**src/rtl/uart_pkg.sv**
```systemverilog
// Shared UART definitions: FSM state encoding and default frame geometry,
// common to the receiver and the transmitter.
package uart_pkg;

    localparam int UART_DATA_BITS  = 8;
    localparam int UART_OVERSAMPLE = 16;

    typedef enum logic [1:0] {
        IDLE,
        START,
        DATA,
        STOP
    } uart_state_t;

endpackage

```
**src/rtl/sync_2ff.sv**
```systemverilog
// Generic two-flop synchronizer for a single asynchronous input.
// RESET_VAL should match the input's idle level so reset causes no false edge.
module sync_2ff #(
    parameter logic RESET_VAL = 1'b0
) (
    input  logic clk,
    input  logic rst,
    input  logic d,
    output logic q
);

    logic meta_reg;
    logic sync_reg;

    always_ff @(posedge clk or posedge rst) begin
        if (rst) begin
            meta_reg <= RESET_VAL;
            sync_reg <= RESET_VAL;
        end else begin
            meta_reg <= d;
            sync_reg <= meta_reg;
        end
    end

    assign q = sync_reg;

endmodule

```
**src/rtl/uart_rx.sv**
```systemverilog
// 8N1 UART receiver: oversampled start validation at mid-bit, LSB-first data
// shift, stop-bit check, and single-cycle rx_valid / frame_err strobes.
module uart_rx
    import uart_pkg::*;
#(
    parameter int DATA_BITS  = UART_DATA_BITS,
    parameter int OVERSAMPLE = UART_OVERSAMPLE
) (
    input  logic                 clk,
    input  logic                 rst,
    input  logic                 baud_tick,
    input  logic                 rx_in,
    output logic [DATA_BITS-1:0] data_out,
    output logic                 rx_valid,
    output logic                 frame_err,
    output logic                 rx_busy
);

    localparam int TW = $clog2(OVERSAMPLE);
    localparam int BW = (DATA_BITS > 1) ? $clog2(DATA_BITS) : 1;

    localparam logic [TW-1:0] HALF_M1  = TW'(OVERSAMPLE / 2 - 1);
    localparam logic [TW-1:0] LAST_T   = TW'(OVERSAMPLE - 1);
    localparam logic [BW-1:0] LAST_BIT = BW'(DATA_BITS - 1);

    logic rx_s;

    uart_state_t          state_reg,  state_next;
    logic [TW-1:0]        tick_reg,   tick_next;
    logic [BW-1:0]        bit_reg,    bit_next;
    logic [DATA_BITS-1:0] shift_reg,  shift_next;
    logic [DATA_BITS-1:0] data_reg,   data_next;
    logic                 valid_reg,  valid_next;
    logic                 err_reg,    err_next;

    sync_2ff #(
        .RESET_VAL (1'b1)
    ) u_sync (
        .clk (clk),
        .rst (rst),
        .d   (rx_in),
        .q   (rx_s)
    );

    always_ff @(posedge clk or posedge rst) begin
        if (rst) begin
            state_reg <= IDLE;
            tick_reg  <= '0;
            bit_reg   <= '0;
            shift_reg <= '0;
            data_reg  <= '0;
            valid_reg <= 1'b0;
            err_reg   <= 1'b0;
        end else begin
            state_reg <= state_next;
            tick_reg  <= tick_next;
            bit_reg   <= bit_next;
            shift_reg <= shift_next;
            data_reg  <= data_next;
            valid_reg <= valid_next;
            err_reg   <= err_next;
        end
    end

    always_comb begin
        state_next = state_reg;
        tick_next  = tick_reg;
        bit_next   = bit_reg;
        shift_next = shift_reg;
        data_next  = data_reg;
        valid_next = 1'b0;
        err_next   = 1'b0;

        if (baud_tick) begin
            case (state_reg)
                IDLE: begin
                    if (!rx_s) begin
                        state_next = START;
                        tick_next  = '0;
                    end
                end
                START: begin
                    // Half a bit into the start bit: a high line means the edge was a glitch.
                    if (tick_reg == HALF_M1) begin
                        tick_next = '0;
                        if (!rx_s) begin
                            state_next = DATA;
                            bit_next   = '0;
                        end else begin
                            state_next = IDLE;
                        end
                    end else begin
                        tick_next = tick_reg + 1'b1;
                    end
                end
                DATA: begin
                    if (tick_reg == LAST_T) begin
                        tick_next  = '0;
                        shift_next = {rx_s, shift_reg[DATA_BITS-1:1]};
                        if (bit_reg == LAST_BIT) begin
                            state_next = STOP;
                        end else begin
                            bit_next = bit_reg + 1'b1;
                        end
                    end else begin
                        tick_next = tick_reg + 1'b1;
                    end
                end
                STOP: begin
                    if (tick_reg == LAST_T) begin
                        tick_next  = '0;
                        state_next = IDLE;
                        if (rx_s) begin
                            data_next  = shift_reg;
                            valid_next = 1'b1;
                        end else begin
                            err_next = 1'b1;
                        end
                    end else begin
                        tick_next = tick_reg + 1'b1;
                    end
                end
                default: begin
                    state_next = IDLE;
                    tick_next  = '0;
                end
            endcase
        end
    end

    assign data_out  = data_reg;
    assign rx_valid  = valid_reg;
    assign frame_err = err_reg;
    assign rx_busy   = (state_reg != IDLE);

endmodule

```
**config.mk**
```make
export PLATFORM = ihp-sg13g2
export DESIGN_NAME = uart_rx
export DESIGN_NICKNAME = d
export VERILOG_FILES = /design/src/rtl/uart_pkg.sv /design/src/rtl/sync_2ff.sv /design/src/rtl/uart_rx.sv
export SDC_FILE = /design/constraint.sdc
export NUM_CORES = 1
export LEC_CHECK = 0
export BUFFER_PORTS_ARGS = -buffer_cell sg13g2_buf_4
export CORE_AREA = 20 20 109 112
export DETAILED_ROUTE_END_ITERATION = 10
export DIE_AREA = 0 0 129 132
export HOLD_SLACK_MARGIN = 0.12
export PLACE_DENSITY = 0.49
export SLEW_MARGIN = 0
export SYNTH_ARGS = -nofsm -noshare
export SYNTH_HDL_FRONTEND = slang
export SYNTH_SLANG_ARGS = --single-unit
```
**constraint.sdc**
```tcl
create_clock -name clk -period 1.65 [get_ports clk]
set_input_delay 0 -clock clk [delete_from_list [all_inputs] [get_ports clk]]
set_output_delay 0 -clock clk [all_outputs]
set_load 0.05 [all_outputs]
```
* After elaboration in Yosys (flattened, before gate mapping)
Cells that the tools add are included.
** Storage, ports and cells
- Register bits after elaboration :: 29
- Input bits :: 4
- Output and inout bits :: 11
- Logic and storage cells :: 57
** Operators by class
- Add/sub/neg operators :: 2
- Equality and inequality tests :: 13
- Mux-type cells :: 24
- Reduce and logical (&&, ||, !) cells :: 9
** Operators by type and width (number)
- $ne 2x2->1 const B :: 7
- $mux 2 :: 6
- $mux 3 :: 4
- $mux 4 :: 3
- $pmux 4 s3 :: 1
- $reduce_and 6->1 :: 2
- $mux 1 :: 8
- $pmux 2 s4 :: 1
- $pmux 3 s2 :: 1
- $add 4x1->4 const B :: 1
- $eq 2x2->1 const B :: 2
- $eq 4x3->1 const B :: 1
- $eq 4x4->1 const B :: 1
- $reduce_and 4->1 :: 1
- $reduce_bool 2->1 :: 2
- $add 3x1->3 const B :: 1
- $eq 3x3->1 const B :: 1
- $reduce_and 3->1 :: 1
- $eq 2x1->1 const B :: 1
- $logic_not 2->1 :: 1
- $reduce_and 2->1 :: 1
- $reduce_or 2->1 :: 1

* Longest topological paths before layout
Gate-level depths: netlist (run 1).
- Word-level depth :: 4
- Mapped depth :: 6
- Depth with buffers taken out :: 5

* Hierarchy
Synthesis (run 1) repeated with hierarchy kept, for this count alone.
** Unflattened totals
- Cell total of the unflattened synthesis :: 113
- Area, all modules :: 2324.1 um2
** Modules (own cells, without submodules)
- uart_rx :: times used 1, cells each 108, area each 2204.4 um2, sequential area each 1322.7 um2
- sync_2ff :: times used 1, cells each 5, area each 119.8 um2, sequential area each 98.0 um2

* Least setup slack after synthesis (run 1)
No wires, ideal clock.
- Kind :: register -> register
- Start point :: register tick_reg[0]
- End point :: register shift_reg[7]
- Setup time :: 0.122 ns
- Data arrival time :: 0.920 ns
- Required time :: 1.528 ns
- Setup slack :: 0.608 ns
- Stages on the path, launching flop included :: 5
- Path buffers :: 1
- Clock period less this slack :: 1.042 ns
- Path through :: dfrbpq_1 nand4_1 nor4_2 buf_8 mux2_1
** Between the ends
- Word-level cells in the longest chain between the ends :: 2
** Ends and longest elaborated chain
- start, declared :: RTL line uart_rx.sv:29 : logic [TW-1:0] tick_reg, tick_next;
- start signal, assigned :: RTL line uart_rx.sv:56 : tick_reg <= tick_next;
- $eq 4x4->1 :: RTL line uart_rx.sv:97 : if (tick_reg == LAST_T) begin
- $reduce_and 3->1 (no source line)
- end signal, assigned :: RTL line uart_rx.sv:58 : shift_reg <= shift_next;
- end, declared :: RTL line uart_rx.sv:31 : logic [DATA_BITS-1:0] shift_reg, shift_next;
Every way passes these cells.
A chain may end at the register's enable or synchronous reset.

* Worst setup path after layout (run 1)
- Start point :: register tick_reg[0]
- End point :: register shift_reg[2]
The elaborated chain is that of the path after synthesis.

==> results of run 1 <==
## metrics by stage
step           instances  instance area (sq um)
3_5_place_dp         125                   2520
4_1_cts              140                   2720
6_report             140                   2720
2_1_floorplan        107                   2320
3_3_place_gp         125                   2520
5_1_grt              140                   2720
## cell type report
class | count | area share [%]
multi-input combinational | 66 | 29.4
clock buffer | 9 | 4.80
inverter | 9 | 1.80
timing repair buffer | 24 | 11.1
sequential | 29 | 52.2
clock inverter | 3 | 0.600
## synth_stat cells, drive strengths merged
cell type	count	area (sq um)
dfrbpq	29	1420
mux2	20	365
inv	9	49.0
nor2	8	61.7
o21ai	7	63.5
nand2	6	43.5
a21oi	4	36.3
nand4	4	43.5
buf	3	52.6
nand3	3	27.2
nor2b	3	27.2
a22oi	2	21.7
nor4	2	32.7
a221oi	1	14.5
and2	1	9.07
and3	1	12.7
and4	1	14.5
nand2b	1	9.07
nor3	1	9.07
or2	1	9.07
## kinds of logic after synthesis
family	after synthesis	synth area share [%]
AND/OR/NAND/NOR	32	12.9
buffers and inverters	12	4.38
multiplexers	20	15.7
flip-flops	29	61.2
AO/OA/AOI/OAI	14	5.86
## repair_timing
item,in CTS,in global routing
hold buffers,3,0
endpoints found under the hold margin,11,0
setup buffers,0,0
## report_power, final
group          internal, mW  switching [mW]
Sequential             1.08          0.0856
Combinational         0.131           0.138
Clock                 0.204           0.170
## layer usage
metal,global-route usage (%),vias up,wire length (um)
Metal5,0,-,0
Metal4,0,0,70
Metal3,5.26,16,1620
Metal2,7.07,370,1690
Metal1,-,466,-
## worst max-delay path, stage by stage (launching register included)
cell	delay, ps
dfrbpq_1	260
nand4_1	240
nor4_2	260
buf_1	270
mux2_1	210
## worst max path at each step
| stage | endpoint | slack [ps] | depth (start not counted) |
|---|---|---|---|
| 2_1_floorplan | shift_reg[7] | 610 | 4 |
| 3_3_place_gp | shift_reg[7] | 310 | 4 |
| 3_5_place_dp | shift_reg[2] | 290 | 4 |
| 4_1_cts | shift_reg[2] | 290 | 4 |
| 5_1_grt | shift_reg[7] | 190 | 4 |
| 6_report | shift_reg[2] | 290 | 4 |
==> run metrics, run 1 <==
unique cell type count in the Yosys netlist=24; HP Start=u_sync.meta_reg; CTS sink count=29; Final WS setup=289 ps; nets=143; Syn Area/Cell=21.7 sq um; critical path launch point=tick_reg[0]; Hold Path Sink=u_sync.q; TritonCTS clock tree=done; first-pass GRT wire length=5490 um; sequential-to-total area share from yosys stat=61.2%; Post-Syn Instances=107; htree depth=3; Initial Util=30.1%; synth warn=1; Max VDD drop=0.00244 V; DIE HEIGHT=132 um; Worst R2R Setup Slack=290 ps; area of the multi-input gates=800 sq um; DRC=0; Setup WS pre-CTS=293 ps; # setup viols final=0; Post-Syn Area=2320 sq um; DIE AREA=17000 sq um; Die X=129 um; kind of critical path=reg -> reg; worst hold path type=reg -> reg; Max-slew headroom=89.3%; final setup TNS=0 ps; # diodes=0; post-route ant nets=0; grt ovf=0; via count=852; f_max=735 MHz; Clock Path Buffers=2; total power=1.81 mW; DRT Pass-1 Iters=4; most common cell after layout, fill and taps aside=dfrbpq_1; register bit total from synthesis=29; Slew Limit Fails=0; post-synthesis net count=111; Avg WL per Cell=24.2 um; row cnt=23; dpl hpwl=2500 um; final-report hold violation count=0; share of cells above drive strength 1=18.6%; Area Overhead vs Synth=17.1%; Final Hold Slack=197 ps; CP Data Required Time=1750 ps; Num CTS Buffers=9; largest net degree at the start of global routing=9; Leakage=327 nW; post_cts resized=0; vias in the first global route=892; port bufs=14; crit path time final=1360 ps; crit share post-route=82.5%; DR iter-0 viols=24; GRT Total Usage=3.04%; power density over cell area=665 nW/um^2; commonest non-fill, non-tap cells in the layout=29 x dfrbpq_1, 23 x buf_4, 19 x mux2_1, 12 x inv_1; Worst Reg2Reg Path Length in Cells=4; Register Area=1420 sq um; Post-Route WL=3380 um; clock skew=3.86 ps; Worst-path clk slew=40 ps; Vias/cell=6.09; reg-to-reg startpoint=tick_reg[0]; Max-Cap Viols=0; Final GP Congestion=0.466; Ports=15; antenna violations before repair=0; Root Buffer=buf_4; status=completed; cell count of the worst hold path=0; crit path DAT=1460 ps; FILL cells=490; Slew @ Worst Pin=268 ps; pins over their fanout limit=0; Max FO, Critical Path=8; Core Util, Final=35.2%; core area=7720 sq um; # Taps=0; RSZ-0062 raised after global routing=false; clock insertion delay at the later pin of the skew report=220 ps; worst reg2reg path endpoint=shift_reg[2]; crit end category=register; CP Launch Type=register
Power figures use the tool's default switching activity.
==> run 2: changes to the inputs <==
Clock period 1.65 ns to 1.3 ns, I/O delays scaled along.
==> run 2 against run 1 <==
  * Routed wire length grew 2.9%
  * Worst hold slack lost 81 ps
  * Die area is the same
  * Global-route usage is essentially flat
  * Clock skew is essentially flat
  * Power grew 28%
  * Cell count grew 2.1%
  * Fmax grew 15%
  * Worst setup slack lost 180 ps
  * Sequential cell count is the same
  * Sequential power grew 26%
  * Critical path depth grew 1
==> run metrics, run 2 (synthesis results as in run 1) <==
kind of critical path=reg -> reg; vias in the first global route=902; Leakage=323 nW; DIE HEIGHT=132 um; Max FO, Critical Path=8; status=completed; final setup TNS=0 ps; worst reg2reg path endpoint=bit_reg[2]; Slew @ Worst Pin=269 ps; CP Launch Type=register; clock skew=3.80 ps; Root Buffer=buf_4; area of the multi-input gates=804 sq um; FILL cells=500; core area=7720 sq um; most common cell after layout, fill and taps aside=dfrbpq_1; f_max=843 MHz; Max-slew headroom=89.3%; grt ovf=0; final-report hold violation count=0; total power=2.31 mW; GRT Total Usage=3.04%; WL Metal4=37 um; CTS sink count=29; post-route insts no fill=143; Setup WS pre-CTS=67.8 ps; port bufs=14; share of cells above drive strength 1=20.3%; Worst R2R Setup Slack=110 ps; DIE AREA=17000 sq um; via count=832; uppermost layer routed=Metal4; clock insertion delay at the later pin of the skew report=220 ps; commonest non-fill, non-tap cells in the layout=29 x dfrbpq_1, 24 x buf_4, 19 x mux2_1, 12 x inv_1, 9 x buf_1; crit path DAT=1280 ps; # setup viols final=0; Ports=15; RSZ-0062 raised after global routing=false; TritonCTS clock tree=done; # diodes=0; Vias/cell=5.82; placed cell area=2550 sq um; DRC=0; final instance area=2760 sq um; htree depth=3; nets=146; Num CTS Buffers=9; Max-Cap Viols=0; placed cells=126; dpl hpwl=2500 um; crit share post-route=91.2%; Max VDD drop=0.00545 V; Final WS setup=114 ps; worst hold path type=in -> async; crit end category=register; reg-to-reg startpoint=tick_reg[0]; post-route ant nets=0; Slew Limit Fails=0; Area Overhead vs Synth=18.8%; WL Metal3=1640 um; Register Area=1420 sq um; Worst Reg2Reg Path Length in Cells=5; Post-Route WL=3480 um; # Taps=0; Initial Util=30.1%; Avg WL per Cell=24.3 um; Final GP Congestion=0.463; row cnt=23; Clock Path Buffers=2; largest net degree at the start of global routing=9; crit path time final=1190 ps; first-pass GRT wire length=5530 um; Die X=129 um; power density over cell area=839 nW/um^2; Metal2 WL=1800 um; pins over their fanout limit=0; DRT Pass-1 Iters=4; Worst-path clk slew=40 ps; DR iter-0 viols=69; antenna violations before repair=0; CP Data Required Time=1400 ps
==> run 2: cell count changes in the layout (fill, tap and decap cells not counted), sizes merged <==
cell / change
buf: +4
dlygate4sd3: -1
==> run 2: cell type report <==
cell class                 count  area share (%)
multi-input combinational     66            29.1
clock inverter                 3           0.592
clock buffer                   9            4.73
inverter                       9            1.78
sequential                    29            51.5
timing repair buffer          27            12.3
==> run 2: how the worst max path moves through the flow <==
stage	start	to	cells after the start
floorplan	tick_reg[0]	shift_reg[7]	4
detailed placement	tick_reg[0]	data_out[0]	5
finish	tick_reg[0]	bit_reg[2]	5
global route	tick_reg[0]	shift_reg[4]	4
global placement	tick_reg[0]	data_out[1]	5
CTS	tick_reg[0]	data_out[0]	5
==> run 2: power by group <==
part | total [mW] | switching, mW | internal [mW]
Sequential | 1.47 | 0.103 | 1.37
Combinational | 0.361 | 0.189 | 0.172
Clock | 0.480 | 0.220 | 0.259
==> run 2: per-layer routing <==
metal / vias up / track usage, %
Metal2: 356 / 7.04
Metal1: 468 / -
Metal5: - / 0
Metal3: 8 / 5.26
Metal4: 0 / 0
==> run 2: metrics by stage <==
| step | hold WS [ps] | utilization (%) |
|---|---|---|
| detailed placement | 123 | 33.0 |
| global route | 132 | 35.7 |
| finish | 116 | 35.7 |
| global placement | 121 | 33.0 |
| floorplan | 50.8 | - |
| CTS | 124 | 35.3 |
==> run 2: worst max-delay path, cell delays in order, from the launching register on <==
cell      delay (ps)
dfrbpq_1         260
nand4_1          190
nor4_2           300
buf_1            130
nand4_1          120
nand2_1           60
==> run 2: what timing repair did <==
action,4_1_cts,5_1_grt
setup buffers,0,3
hold endpoints to repair,5,0
hold buffers,2,0
resized for setup,0,2
endpoints found under the setup margin,0,10
